==> config.mk <==
export PLATFORM = asap7
export DESIGN_NAME = stream_mux_pkt
export DESIGN_NICKNAME = d
export VERILOG_FILES = /design/src/rtl/stream_mux_pkt.sv
export SDC_FILE = /design/constraint.sdc
export NUM_CORES = 1
export LEC_CHECK = 0
export BUFFER_PORTS_ARGS = -buffer_cell BUFx2_ASAP7_75t_R
export CORE_MARGIN = 3
export CORE_UTILIZATION = 45
export CORNER = TC
export CTS_CLUSTER_DIAMETER = 50
export DETAILED_ROUTE_END_ITERATION = 8
export HOLD_SLACK_MARGIN = 5.0
export PLACE_DENSITY_LB_ADDON = 0.2
export SKIP_LAST_GASP = 1
export SLEW_MARGIN = 20
export SYNTH_ARGS = -nofsm -noshare
export SYNTH_HDL_FRONTEND = slang
export SYNTH_SLANG_ARGS = --single-unit
==> constraint.sdc <==
# times in ps, capacitances in fF
create_clock -name clk -period 303 [get_ports clk]
set_input_delay 30.3 -clock clk [delete_from_list [all_inputs] [get_ports clk]]
set_output_delay 30.3 -clock clk [all_outputs]
set_load 2 [all_outputs]
==> src/rtl/stream_mux_pkt.sv <==
// stream_mux_pkt: registered NUM_CH:1 valid/ready stream mux with packet lock.
// A routing decision is made only in IDLE (from sel). It is then held until the
// beat carrying in_last is accepted, and every other input is backpressured.
// Optional feature macro: STREAM_MUX_SEL_CHECK_EN (adds the registered sel_err output).
// Ports:
//   clk, rst_n          rising-edge clock, asynchronous active-low reset
//   sel                 requested channel, sampled only in IDLE
//   in_data/valid/last  per-channel streams; channel i at [i*WIDTH +: WIDTH]
//   in_ready            per-channel ready (combinational from state and out_ready)
//   out_data/valid/last registered output beat
//   out_ready           downstream ready
//   busy                1 while a packet is open
//   sel_err             registered out-of-range sel flag (macro only)
module stream_mux_pkt #(
   parameter  int unsigned NUM_CH = 4,
   parameter  int unsigned WIDTH  = 8,
   localparam int unsigned SEL_W  = (NUM_CH > 1) ? $clog2(NUM_CH) : 1
) (
   input  logic                    clk,
   input  logic                    rst_n,
   input  logic [SEL_W-1:0]        sel,
   input  logic [NUM_CH*WIDTH-1:0] in_data,
   input  logic [NUM_CH-1:0]       in_valid,
   input  logic [NUM_CH-1:0]       in_last,
   output logic [NUM_CH-1:0]       in_ready,
   output logic [WIDTH-1:0]        out_data,
   output logic                    out_valid,
   output logic                    out_last,
   input  logic                    out_ready,
`ifdef STREAM_MUX_SEL_CHECK_EN
   output logic                    sel_err,
`endif
   output logic                    busy
);

   typedef enum logic [0:0] {
      S_IDLE = 1'b0,
      S_PKT  = 1'b1
   } state_t;

   state_t             r_state;
   logic [SEL_W-1:0]   r_cur_sel;
   logic [WIDTH-1:0]   r_out_data;
   logic               r_out_valid;
   logic               r_out_last;
   logic               r_busy;

   state_t             w_state_nxt;
   logic [SEL_W-1:0]   w_cur_sel_nxt;
   logic [WIDTH-1:0]   w_out_data_nxt;
   logic               w_out_valid_nxt;
   logic               w_out_last_nxt;
   logic               w_load_ok;
   logic [SEL_W-1:0]   w_route;
   logic               w_route_ok;
   logic [NUM_CH-1:0]  w_in_ready;
   logic               w_xfer;
   logic [WIDTH-1:0]   w_xdata;
   logic               w_xlast;

`ifdef STREAM_MUX_SEL_CHECK_EN
   logic r_sel_err;
   logic w_sel_err_nxt;
`endif

   // State and output registers
   always_ff @(posedge clk or negedge rst_n) begin
      if (!rst_n) begin
         r_state     <= S_IDLE;
         r_cur_sel   <= '0;
         r_out_data  <= '0;
         r_out_valid <= 1'b0;
         r_out_last  <= 1'b0;
         r_busy      <= 1'b0;
`ifdef STREAM_MUX_SEL_CHECK_EN
         r_sel_err   <= 1'b0;
`endif
      end else begin
         r_state     <= w_state_nxt;
         r_cur_sel   <= w_cur_sel_nxt;
         r_out_data  <= w_out_data_nxt;
         r_out_valid <= w_out_valid_nxt;
         r_out_last  <= w_out_last_nxt;
         r_busy      <= (w_state_nxt == S_PKT);
`ifdef STREAM_MUX_SEL_CHECK_EN
         r_sel_err   <= w_sel_err_nxt;
`endif
      end
   end

   // Routing, handshake and next-state logic
   always_comb begin
      w_state_nxt     = r_state;
      w_cur_sel_nxt   = r_cur_sel;
      w_out_data_nxt  = r_out_data;
      w_out_valid_nxt = r_out_valid;
      w_out_last_nxt  = r_out_last;
      w_in_ready      = '0;
      w_xfer          = 1'b0;
      w_xdata         = '0;
      w_xlast         = 1'b0;

      w_load_ok  = !r_out_valid || out_ready;
      w_route    = (r_state == S_IDLE) ? sel : r_cur_sel;
      // rst_n gating keeps every ready low while reset is asserted
      w_route_ok = rst_n && (32'(w_route) < NUM_CH) && w_load_ok;

      for (int unsigned i = 0; i < NUM_CH; i++) begin
         w_in_ready[i] = w_route_ok && (w_route == SEL_W'(i));
         if (w_in_ready[i] && in_valid[i]) begin
            w_xfer  = 1'b1;
            w_xdata = in_data[i*WIDTH +: WIDTH];
            w_xlast = in_last[i];
         end
      end

      if (w_xfer) begin
         w_out_data_nxt  = w_xdata;
         w_out_last_nxt  = w_xlast;
         w_out_valid_nxt = 1'b1;
         if (r_state == S_IDLE && !w_xlast) begin
            w_state_nxt   = S_PKT;
            w_cur_sel_nxt = sel;
         end else if (r_state == S_PKT && w_xlast) begin
            w_state_nxt   = S_IDLE;
         end
      end else if (out_ready) begin
         w_out_valid_nxt = 1'b0;
      end
   end

`ifdef STREAM_MUX_SEL_CHECK_EN
   // Flags an unroutable request while waiting for a packet
   always_comb begin
      w_sel_err_nxt = (r_state == S_IDLE) && (32'(sel) >= NUM_CH);
   end
   assign sel_err = r_sel_err;
`endif

   assign in_ready  = w_in_ready;
   assign out_data  = r_out_data;
   assign out_valid = r_out_valid;
   assign out_last  = r_out_last;
   assign busy      = r_busy;

endmodule
==> out/metrics.yaml, run 1 <==
outcome: "completed"
dieArea_sq_um: 132
rsz0062_at_grt: "false"
crit_path_max_fanout: 10
instances_no_fill: 214
crit_family: "simple AND/OR/NAND/NOR gates"
max_stage_delay_ps: 64
path_clk_slew_ps: 24
synthXorXnorAreaFrac_pct: 0
num_io_pins: 60
first_global_vias: 1419
wirelength_um: 486
worstSetupPathType: "reg2reg"
r2r_setup_slack_ps: 10
drv_slew: 0
avgViaCountPerCell: 6.21
gr-usage-m3_pct: 8.22
num_rows: 19
clock_path_buffers: 2
cp.required_ps: 331
crit_path_start: "busy"
utilization_pct: 71.1
grt_max_degree: 14
cts_buffers: 3
cts-root-buf: "BUFx2"
use_m2_pct: 4.99
ys_types: 24
antenna_cells: 0
grt_usage_pct: 4.33
core_sq_um: 27.7
synth-seq-cells: 13
synthCells: 100
final_antenna_net_count: 0
min_period_ps: 293
clock-sinks: 13
gp_congestion: 0.489
relSlewSlack_pct: 78.5
fp.dieH_um: 11.5
yosysSeqAreaShare_pct: 36.5
grt_use_m4_pct: 3.42
cp-start-kind: "flop"
drive_gt1_share_pct: 54.5
post_drt_wl_per_cell_um: 2.27
area.growth.synth_to_final_pct: 45.8
dp.cells: 208
yosys_warnings: 1
worst_ir_drop_vdd_mv: 10.7
initial_core_util_pct: 48.7
avgSynthCellArea_sq_um: 0.135
fmax_ghz: 3.41
p_total_uw: 353
grt_pass1_wl_um: 715
fp.dieW_um: 11.5
vias: 1329
busiest_layer: "M3"
setup_tns_ps: 0
insertion_delay_ps: 41
cts_hold_buf: 2
synth_fa_ha_area_share_pct: 0
crit_arrival_ps: 321
cap_violations: 0
port_buffers: 59
path_buf_inv: 1
mostFrequentLayoutCells: "BUFx2 (65), AO32x1 (17), INVx1 (14)"
htreeDepth: 1
cp_slowest_cell: "DFFASRHQNx1"
drtIter0Drc: 56
post_cts_resized: 0
reg2reg_from: "busy"
drtPass1Iterations: 2
synth_compound_area_share_pct: 28.7
route.detailed.drc: 0
synth_comb_area_leader: "compound AO/OA/AOI/OAI gates"
powerDensity_nw_per_um2: 18000
dp_hpwl_um: 437
yosys.area_share.simple_pct: 26.1
hold_path.class: "in2async"
layout.cells.most_common: "BUFx2"
synth.cell_area_sq_um: 13.5
whs_ps: 13.7
crit_chain: "BUFx6f > AND2x4 > OA21x2 > AND3x2 > OR3x2 > NAND3x1 > AO21x2"
cts_setup_buffers: 0
p_leak_uw: 0.0146
nets: 222
fin_crit_sh_pct: 96.9
setup-violations-final: 0
tritoncts: "done"
overflow: 0
critPathCaptureType: "flop"
tightest_slew_ps: 68.8
fin_skew_ps: 2.63
finalHoldViolCount: 0
==> report_power, final <==
part | total, uW | internal [uW] | switching (uW)
combinational | 222 | 112 | 109
clock | 29.6 | 13.4 | 16.2
sequential | 102 | 89.5 | 12.5
total | 353 | 215 | 138
==> final cells by class <==
class	count	area [sq um]
Clock buffer	4	0.292
Fill cell	175	8.02
Inverter	14	0.612
Multi-Input combinational cell	68	7.41
Sequential cell	13	4.93
Tap cell	38	1.11
Tie cell	13	0.569
Timing Repair Buffer	64	4.77
==> flip-flops by register name, indices dropped and copies added (netlist names) <==
signal     count
out_last       1
out_valid      1
r_cur_sel      2
busy           1
out_data       8
==> synth_stat cells <==
cell | number | area share (%)
AND2x2 | 6 | 3.9
AND2x4 | 2 | 2.2
AND3x1 | 2 | 1.3
AND3x2 | 1 | 0.76
AND4x1 | 5 | 3.8
AO21x2 | 2 | 1.5
AO32x1 | 17 | 15
AOI21x1 | 1 | 0.86
BUFx2 | 1 | 0.54
BUFx6f | 3 | 3.2
DFFASRHQNx1 | 13 | 37
INVx1 | 14 | 4.5
NAND2x1 | 1 | 0.65
NAND2x2 | 2 | 2.2
NAND3x1 | 1 | 1.2
NOR2x1 | 1 | 0.65
NOR3x1 | 2 | 2.4
OA211x2 | 1 | 0.86
OA21x2 | 12 | 9.1
OAI21x1 | 2 | 1.7
OR2x6 | 1 | 1.3
OR3x1 | 8 | 5.2
OR3x2 | 1 | 0.76
TIEHIx1 | 1 | 0.32
==> metal layers <==
layer  share of wire (%)  up-vias  wire [um]
M2                    21      668        102
M1                     -      514          -
M4                    15       46         72
M3                    44      101        214
M7                     0        -          0
M5                    20        0         96
M6                     0        0          0
==> worst reg2reg max path: stages (launching register included) <==
cell	delay [ps]
DFFASRHQNx1	64
BUFx6f	29
AND2x4	22
OA21x2	29
AND3x2	32
OR3x2	53
NAND3x1	26
AO21x2	26
==> worst paths after layout <==
check,cells past startpoint,endpoint
max,7,r_cur_sel[1]
min,3,out_last
min in group clk,3,out_valid
min reg2reg,1,out_last
max reg2reg,7,r_cur_sel[1]
max in group asynchronous,3,out_data[3]
==> cell families after synthesis <==
kind of cell	Yosys count
AO/OA/AOI/OAI	35
buffers and inverters	18
AND/OR/NAND/NOR	33
flip-flops	13
other	1
==> per-stage QoR <==
step	cell area, sq um	worst slack, ps
after floorplan	14.0	26.9
after global placement	19.2	19.6
after detailed placement	19.2	15.0
after CTS	19.7	12.1
after global routing	19.7	3.27
final	19.7	9.54
No activity file was read; power rests on OpenSTA's default activity.
==> run 2, diff against run 1 <==
CORE_ASPECT_RATIO = 1.5   (was not set)
==> out/metrics.yaml, run 2 (same netlist as run 1, synthesis figures left out) <==
gp_congestion: 0.630  # +29%
multi_input_area_sq_um: 7.41  # unchanged
mostFrequentLayoutCells: "BUFx2 (65), AO32x1 (17), INVx1 (14)"
p_clk_share_pct: 8.4  # about the same
comb_power_share_pct: 63.0  # +0.2 points
num_io_pins: 60  # unchanged
fillers: 159  # -9.1%
cp_slowest_cell: "DFFASRHQNx1"
grt_max_degree: 14  # unchanged
min_period_ps: 290  # -3.47 ps
crit_path_max_fanout: 10  # unchanged
seq_power_share_pct: 28.6  # -0.3 points
cp.required_ps: 341  # +10 ps
drv_slew: 0  # unchanged
finalInstanceArea_sq_um: 20.0  # +1.6%
htreeDepth: 1  # unchanged
register_area_sq_um: 4.93  # unchanged
layout.cells.most_common: "BUFx2"
nets: 223  # +0.45%
worstSetupPathType: "reg2reg"
vias: 1362  # +2.5%
tightest_slew_ps: 74.5  # +5.66 ps
fmax_ghz: 3.45  # +1.2%
antenna_cells: 0  # unchanged
core_sq_um: 27.5  # -0.74%
dp_hpwl_um: 449  # +2.7%
avgViaCountPerCell: 6.11  # -1.7%
clock_path_buffers: 2  # unchanged
wirelength_um: 503  # +3.5%
area.growth.synth_to_final_pct: 48.2
hold_path.class: "in2reg"
final_antenna_net_count: 0  # unchanged
overflow: 0  # unchanged
p_leak_uw: 0.0147  # +0.72%
first_global_vias: 1399  # -1.4%
cts_buffers: 3  # unchanged
drtIter0Drc: 83  # +48%
worst_ir_drop_vdd_mv: 9.56  # -11%
crit_chain: "BUFx6f > NAND2x2 > AND2x4 > AND3x2 > NOR3x1 > OR3x1 > OA21x2"
num_rows: 23  # +4
post_drt_wl_per_cell_um: 2.26  # -0.68%
p_total_uw: 357  # +0.93%
powerDensity_nw_per_um2: 17800  # -0.69%
path_clk_slew_ps: 24  # about the same
port_buffers: 59  # unchanged
fp.dieH_um: 12.7  # +11%
grt_pass1_wl_um: 744  # +4.1%
max_stage_delay_ps: 63  # about the same
largest_reg_flops: 8  # unchanged
utilization_pct: 72.7  # +1.7 points
setup_tns_ps: 0  # unchanged
fin_crit_sh_pct: 95.7  # -1.1 points
whs_ps: 12.9  # -0.789 ps
crit_arrival_ps: 328  # +7 ps
setup-violations-final: 0  # unchanged
dieArea_sq_um: 133  # +1.0%
path_buf_inv: 1  # unchanged
cp-start-kind: "flop"
drtPass1Iterations: 4  # +2
insertion_delay_ps: 41  # about the same
dpl_cell_area_sq_um: 19.4  # +0.91%
crit_family: "simple AND/OR/NAND/NOR gates"
internal_power_uw: 218  # +1.1%
outcome: "completed"
cts-root-buf: "BUFx2"
finalHoldViolCount: 0  # unchanged
initial_core_util_pct: 49.1  # +0.36 points
fin_skew_ps: 2.66  # +0.0296 ps
grt_usage_pct: 4.51  # +0.19 points
clock-sinks: 13  # unchanged
switchingPower_uw: 139  # +0.68%
swShare_pct: 39.0  # -0.097 points
critPathCaptureType: "flop"
rsz0062_at_grt: "false"
r2r_setup_slack_ps: 13  # +3 ps
relSlewSlack_pct: 76.7  # -1.8 points
fp.dieW_um: 10.5  # -8.8%
route.detailed.drc: 0  # unchanged
drive_gt1_share_pct: 54.8  # +0.26 points
tritoncts: "done"
cap_violations: 0  # unchanged
==> run 2: worst reg2reg max path: cells and delay by family, from the launching register on <==
kind / cells / stage delay [ps]
AND/OR/NAND/NOR: 5 / 178
AO/OA/AOI/OAI: 1 / 19
buffers and inverters: 1 / 27
flip-flops: 1 / 63
==> run 2: path summary, 6_finish.rpt <==
path                               end       from  depth (start not counted)
max                        out_data[1]       busy                          7
min                          out_valid  out_ready                          3
max reg2reg                out_data[1]       busy                          7
min reg2reg                   out_last   out_last                          1
max in group asynchronous         busy      rst_n                          3
min in group asynchronous     out_last      rst_n                          3
==> run 2: routing by layer <==
layer | wire, um | track usage [%] | vias to the layer above
M4 | 100 | 4.58 | 40
M1 | - | - | 516
M6 | 0 | 0 | 0
M3 | 214 | 8.20 | 116
M7 | 0 | 0 | -
M5 | 75 | 4.01 | 0
M2 | 113 | 5.92 | 690
==> run 2: stage by stage <==
stage | setup WS [ps] | instances
finish | 13.0 | 223
global route | 6.34 | 223
CTS | 13.8 | 223
detailed placement | -8.91 | 216
global placement | -5.62 | 216
floorplan | 26.9 | 112
==> run 2: power by group through the flow <==
stage / clock, uW / sequential [uW] / combinational (uW)
detailed placement: 0 / 109 / 215
global route: 31.7 / 104 / 239
global placement: 0 / 109 / 213
finish: 30.0 / 102 / 225
CTS: 29.5 / 102 / 228
floorplan: 0 / 102 / 168
==> run 2: what timing repair did <==
| action | in CTS | in global routing |
|---|---|---|
| resized for setup | 0 | 0 |
| hold buffers | 2 | 0 |
| hold endpoints to repair | 14 | 0 |
| setup buffers | 1 | 0 |
| setup endpoints to repair | 9 | 0 |
==> run 2: final cells by class <==
type	count	area share, %
multi-input combinational	68	37.0
sequential	13	24.6
timing repair buffer	65	24.3
tap	46	6.71
inverter	14	3.06
tie	13	2.84
clock buffer	4	1.46
==> run 3, diff against run 2 <==
ABC_CLOCK_PERIOD_IN_PS = 303   (was not set)
GPL_TIMING_DRIVEN = 0   (was not set)
==> out/metrics.yaml, run 3 (same netlist as run 1, synthesis figures left out) <==
outcome: "completed"
instances_no_fill: 223  # unchanged
overflow: 0  # unchanged
path_clk_slew_ps: 24  # about the same
clock-sinks: 13  # unchanged
crit_arrival_ps: 323  # -5 ps
powerDensity_nw_per_um2: 17800  # -0.13%
cp.required_ps: 331  # -10 ps
relSlewSlack_pct: 82.5  # +5.8 points
nets: 223  # unchanged
first_global_vias: 1397  # -0.14%
rr_worst_depth: 8  # +1
drtIter0Drc: 69  # -17%
wirelength_um: 508  # +0.99%
tritoncts: "done"
largest_reg_flops: 8  # unchanged
post_drt_wl_per_cell_um: 2.28  # +0.99%
drv_slew: 0  # unchanged
critPathCaptureType: "flop"
vias: 1350  # -0.88%
finalInstanceArea_sq_um: 20.2  # +1.2%
setup-violations-final: 0  # unchanged
hold_path.class: "in2reg"
crit_path_max_fanout: 10  # unchanged
fp.dieH_um: 12.7  # unchanged
worstSetupPathType: "reg2reg"
cts_setup_buffers: 0  # -1
dpl_cell_area_sq_um: 19.6  # +0.90%
cp-start-kind: "flop"
gp_congestion: 0.577  # -8.5%
avgViaCountPerCell: 6.05  # -0.88%
endpoint: "r_cur_sel[1]"
crit_path_start: "busy"
drtPass1Iterations: 4  # unchanged
fp.dieW_um: 10.5  # unchanged
port_buffers: 58  # -1.7%
htreeDepth: 1  # unchanged
reg2reg_from: "busy"
antenna_cells: 0  # unchanged
cts-root-buf: "BUFx2"
dp.cells: 216  # unchanged
clock_path_buffers: 2  # unchanged
layout.cells.most_common: "BUFx2"
rr_endpoint: "r_cur_sel[1]"
fin_skew_ps: 2.53  # -0.133 ps
worst_ir_drop_vdd_mv: 10.4  # +9.0%
fmax_ghz: 3.39  # -1.7%
cap_violations: 0  # unchanged
grt_usage_pct: 4.50  # -0.010 points
initial_core_util_pct: 49.1  # unchanged
insertion_delay_ps: 41  # about the same
route.detailed.drc: 0  # unchanged
fin_crit_sh_pct: 97.3  # +1.6 points
p_leak_uw: 0.0152  # +3.2%
core_sq_um: 27.5  # unchanged
whs_ps: 12.8  # -0.0788 ps
drive_gt1_share_pct: 55.4  # +0.56 points
cts_buffers: 3  # unchanged
final_antenna_net_count: 0  # unchanged
hp-start: "out_ready"
finalHoldViolCount: 0  # unchanged
dieArea_sq_um: 133  # unchanged
tightest_slew_ps: 55.9  # -18.6 ps
rsz0062_at_grt: "true"
mostFrequentLayoutCells: "BUFx2 (66), AO32x1 (17), INVx1 (14)"
r2r_setup_slack_ps: 8  # -5 ps
num_rows: 23  # unchanged
dp_hpwl_um: 448  # about the same
num_io_pins: 60  # unchanged
grt_pass1_wl_um: 744  # unchanged
area.growth.synth_to_final_pct: 49.9
grt_max_degree: 14  # unchanged
min_period_ps: 295  # +4.95 ps
-- run 3: changes by cell type in the layout (fill, tap and decap cells not counted) --
cell / before / now
NOR3x1: 2 / 1
NOR3x2: 0 / 1
BUFx2: 65 / 66
BUFx6f: 1 / 3
BUFx3: 3 / 0
-- run 3: area by class of cell --
| type | count | area, sq um |
|---|---|---|
| Clock buffer | 4 | 0.292 |
| Fill cell | 159 | 7.26 |
| Tie cell | 13 | 0.569 |
| Tap cell | 46 | 1.34 |
| Buffer | 4 | 0.510 |
| Multi-Input combinational cell | 68 | 7.54 |
| Inverter | 14 | 0.612 |
| Sequential cell | 13 | 4.93 |
| Timing Repair Buffer | 61 | 4.45 |
-- run 3: metal layers --
layer,part of all wire (%),global-route usage (%),wire (um),up-vias
M1,-,-,-,515
M2,22,5.84,113,678
M3,42,8.00,212,113
M4,20,4.91,102,44
M5,16,3.98,79,0
M6,0,0,0,0
M7,0,0,0,-
-- run 3: stage by stage --
stage	setup slack, ps	utilization, %	total power, uW	TNS [ps]
after floorplan	26.9	-	270	0
after global placement	15.9	71.3	327	0
after detailed placement	9.32	71.3	332	0
after CTS	8.00	73.1	362	0
after global routing	-2.03	73.6	376	-3.43
final	8.06	73.6	360	0
-- run 3: timing repair --
action | CTS | global route
gates resized for setup | 0 | 1
endpoints found under the hold margin | 14 | 0
setup endpoints to repair | 0 | 6
hold buffers | 3 | 0
-- run 3: power by group --
part / total (uW) / switching (uW) / leakage, uW / internal (uW)
logic: 229 / 113 / 0.0127 / 116
registers: 102 / 12.2 / 0.00228 / 89.5
clock network: 29.7 / 16.3 / 0.000273 / 13.4
total: 360 / 141 / 0.0152 / 219
-- run 3: worst max-delay path, stage by stage (launching register included) --
cell         delay, ps
DFFASRHQNx1         63
BUFx6f              27
AND2x4              22
OA21x2              29
AND3x2              23
BUFx6f              21
OR3x2               43
NAND3x1             22
AO21x2              27
-- run 3: worst min-delay path by stage --
stage / endpoint / slack (ps) / depth (start not counted)
final: out_valid / 13 / 3
after global routing: out_valid / 13 / 3
after CTS: out_valid / 14 / 3
after detailed placement: out_last / 37 / 1
after global placement: out_last / 37 / 1
after floorplan: busy / 9 / 0
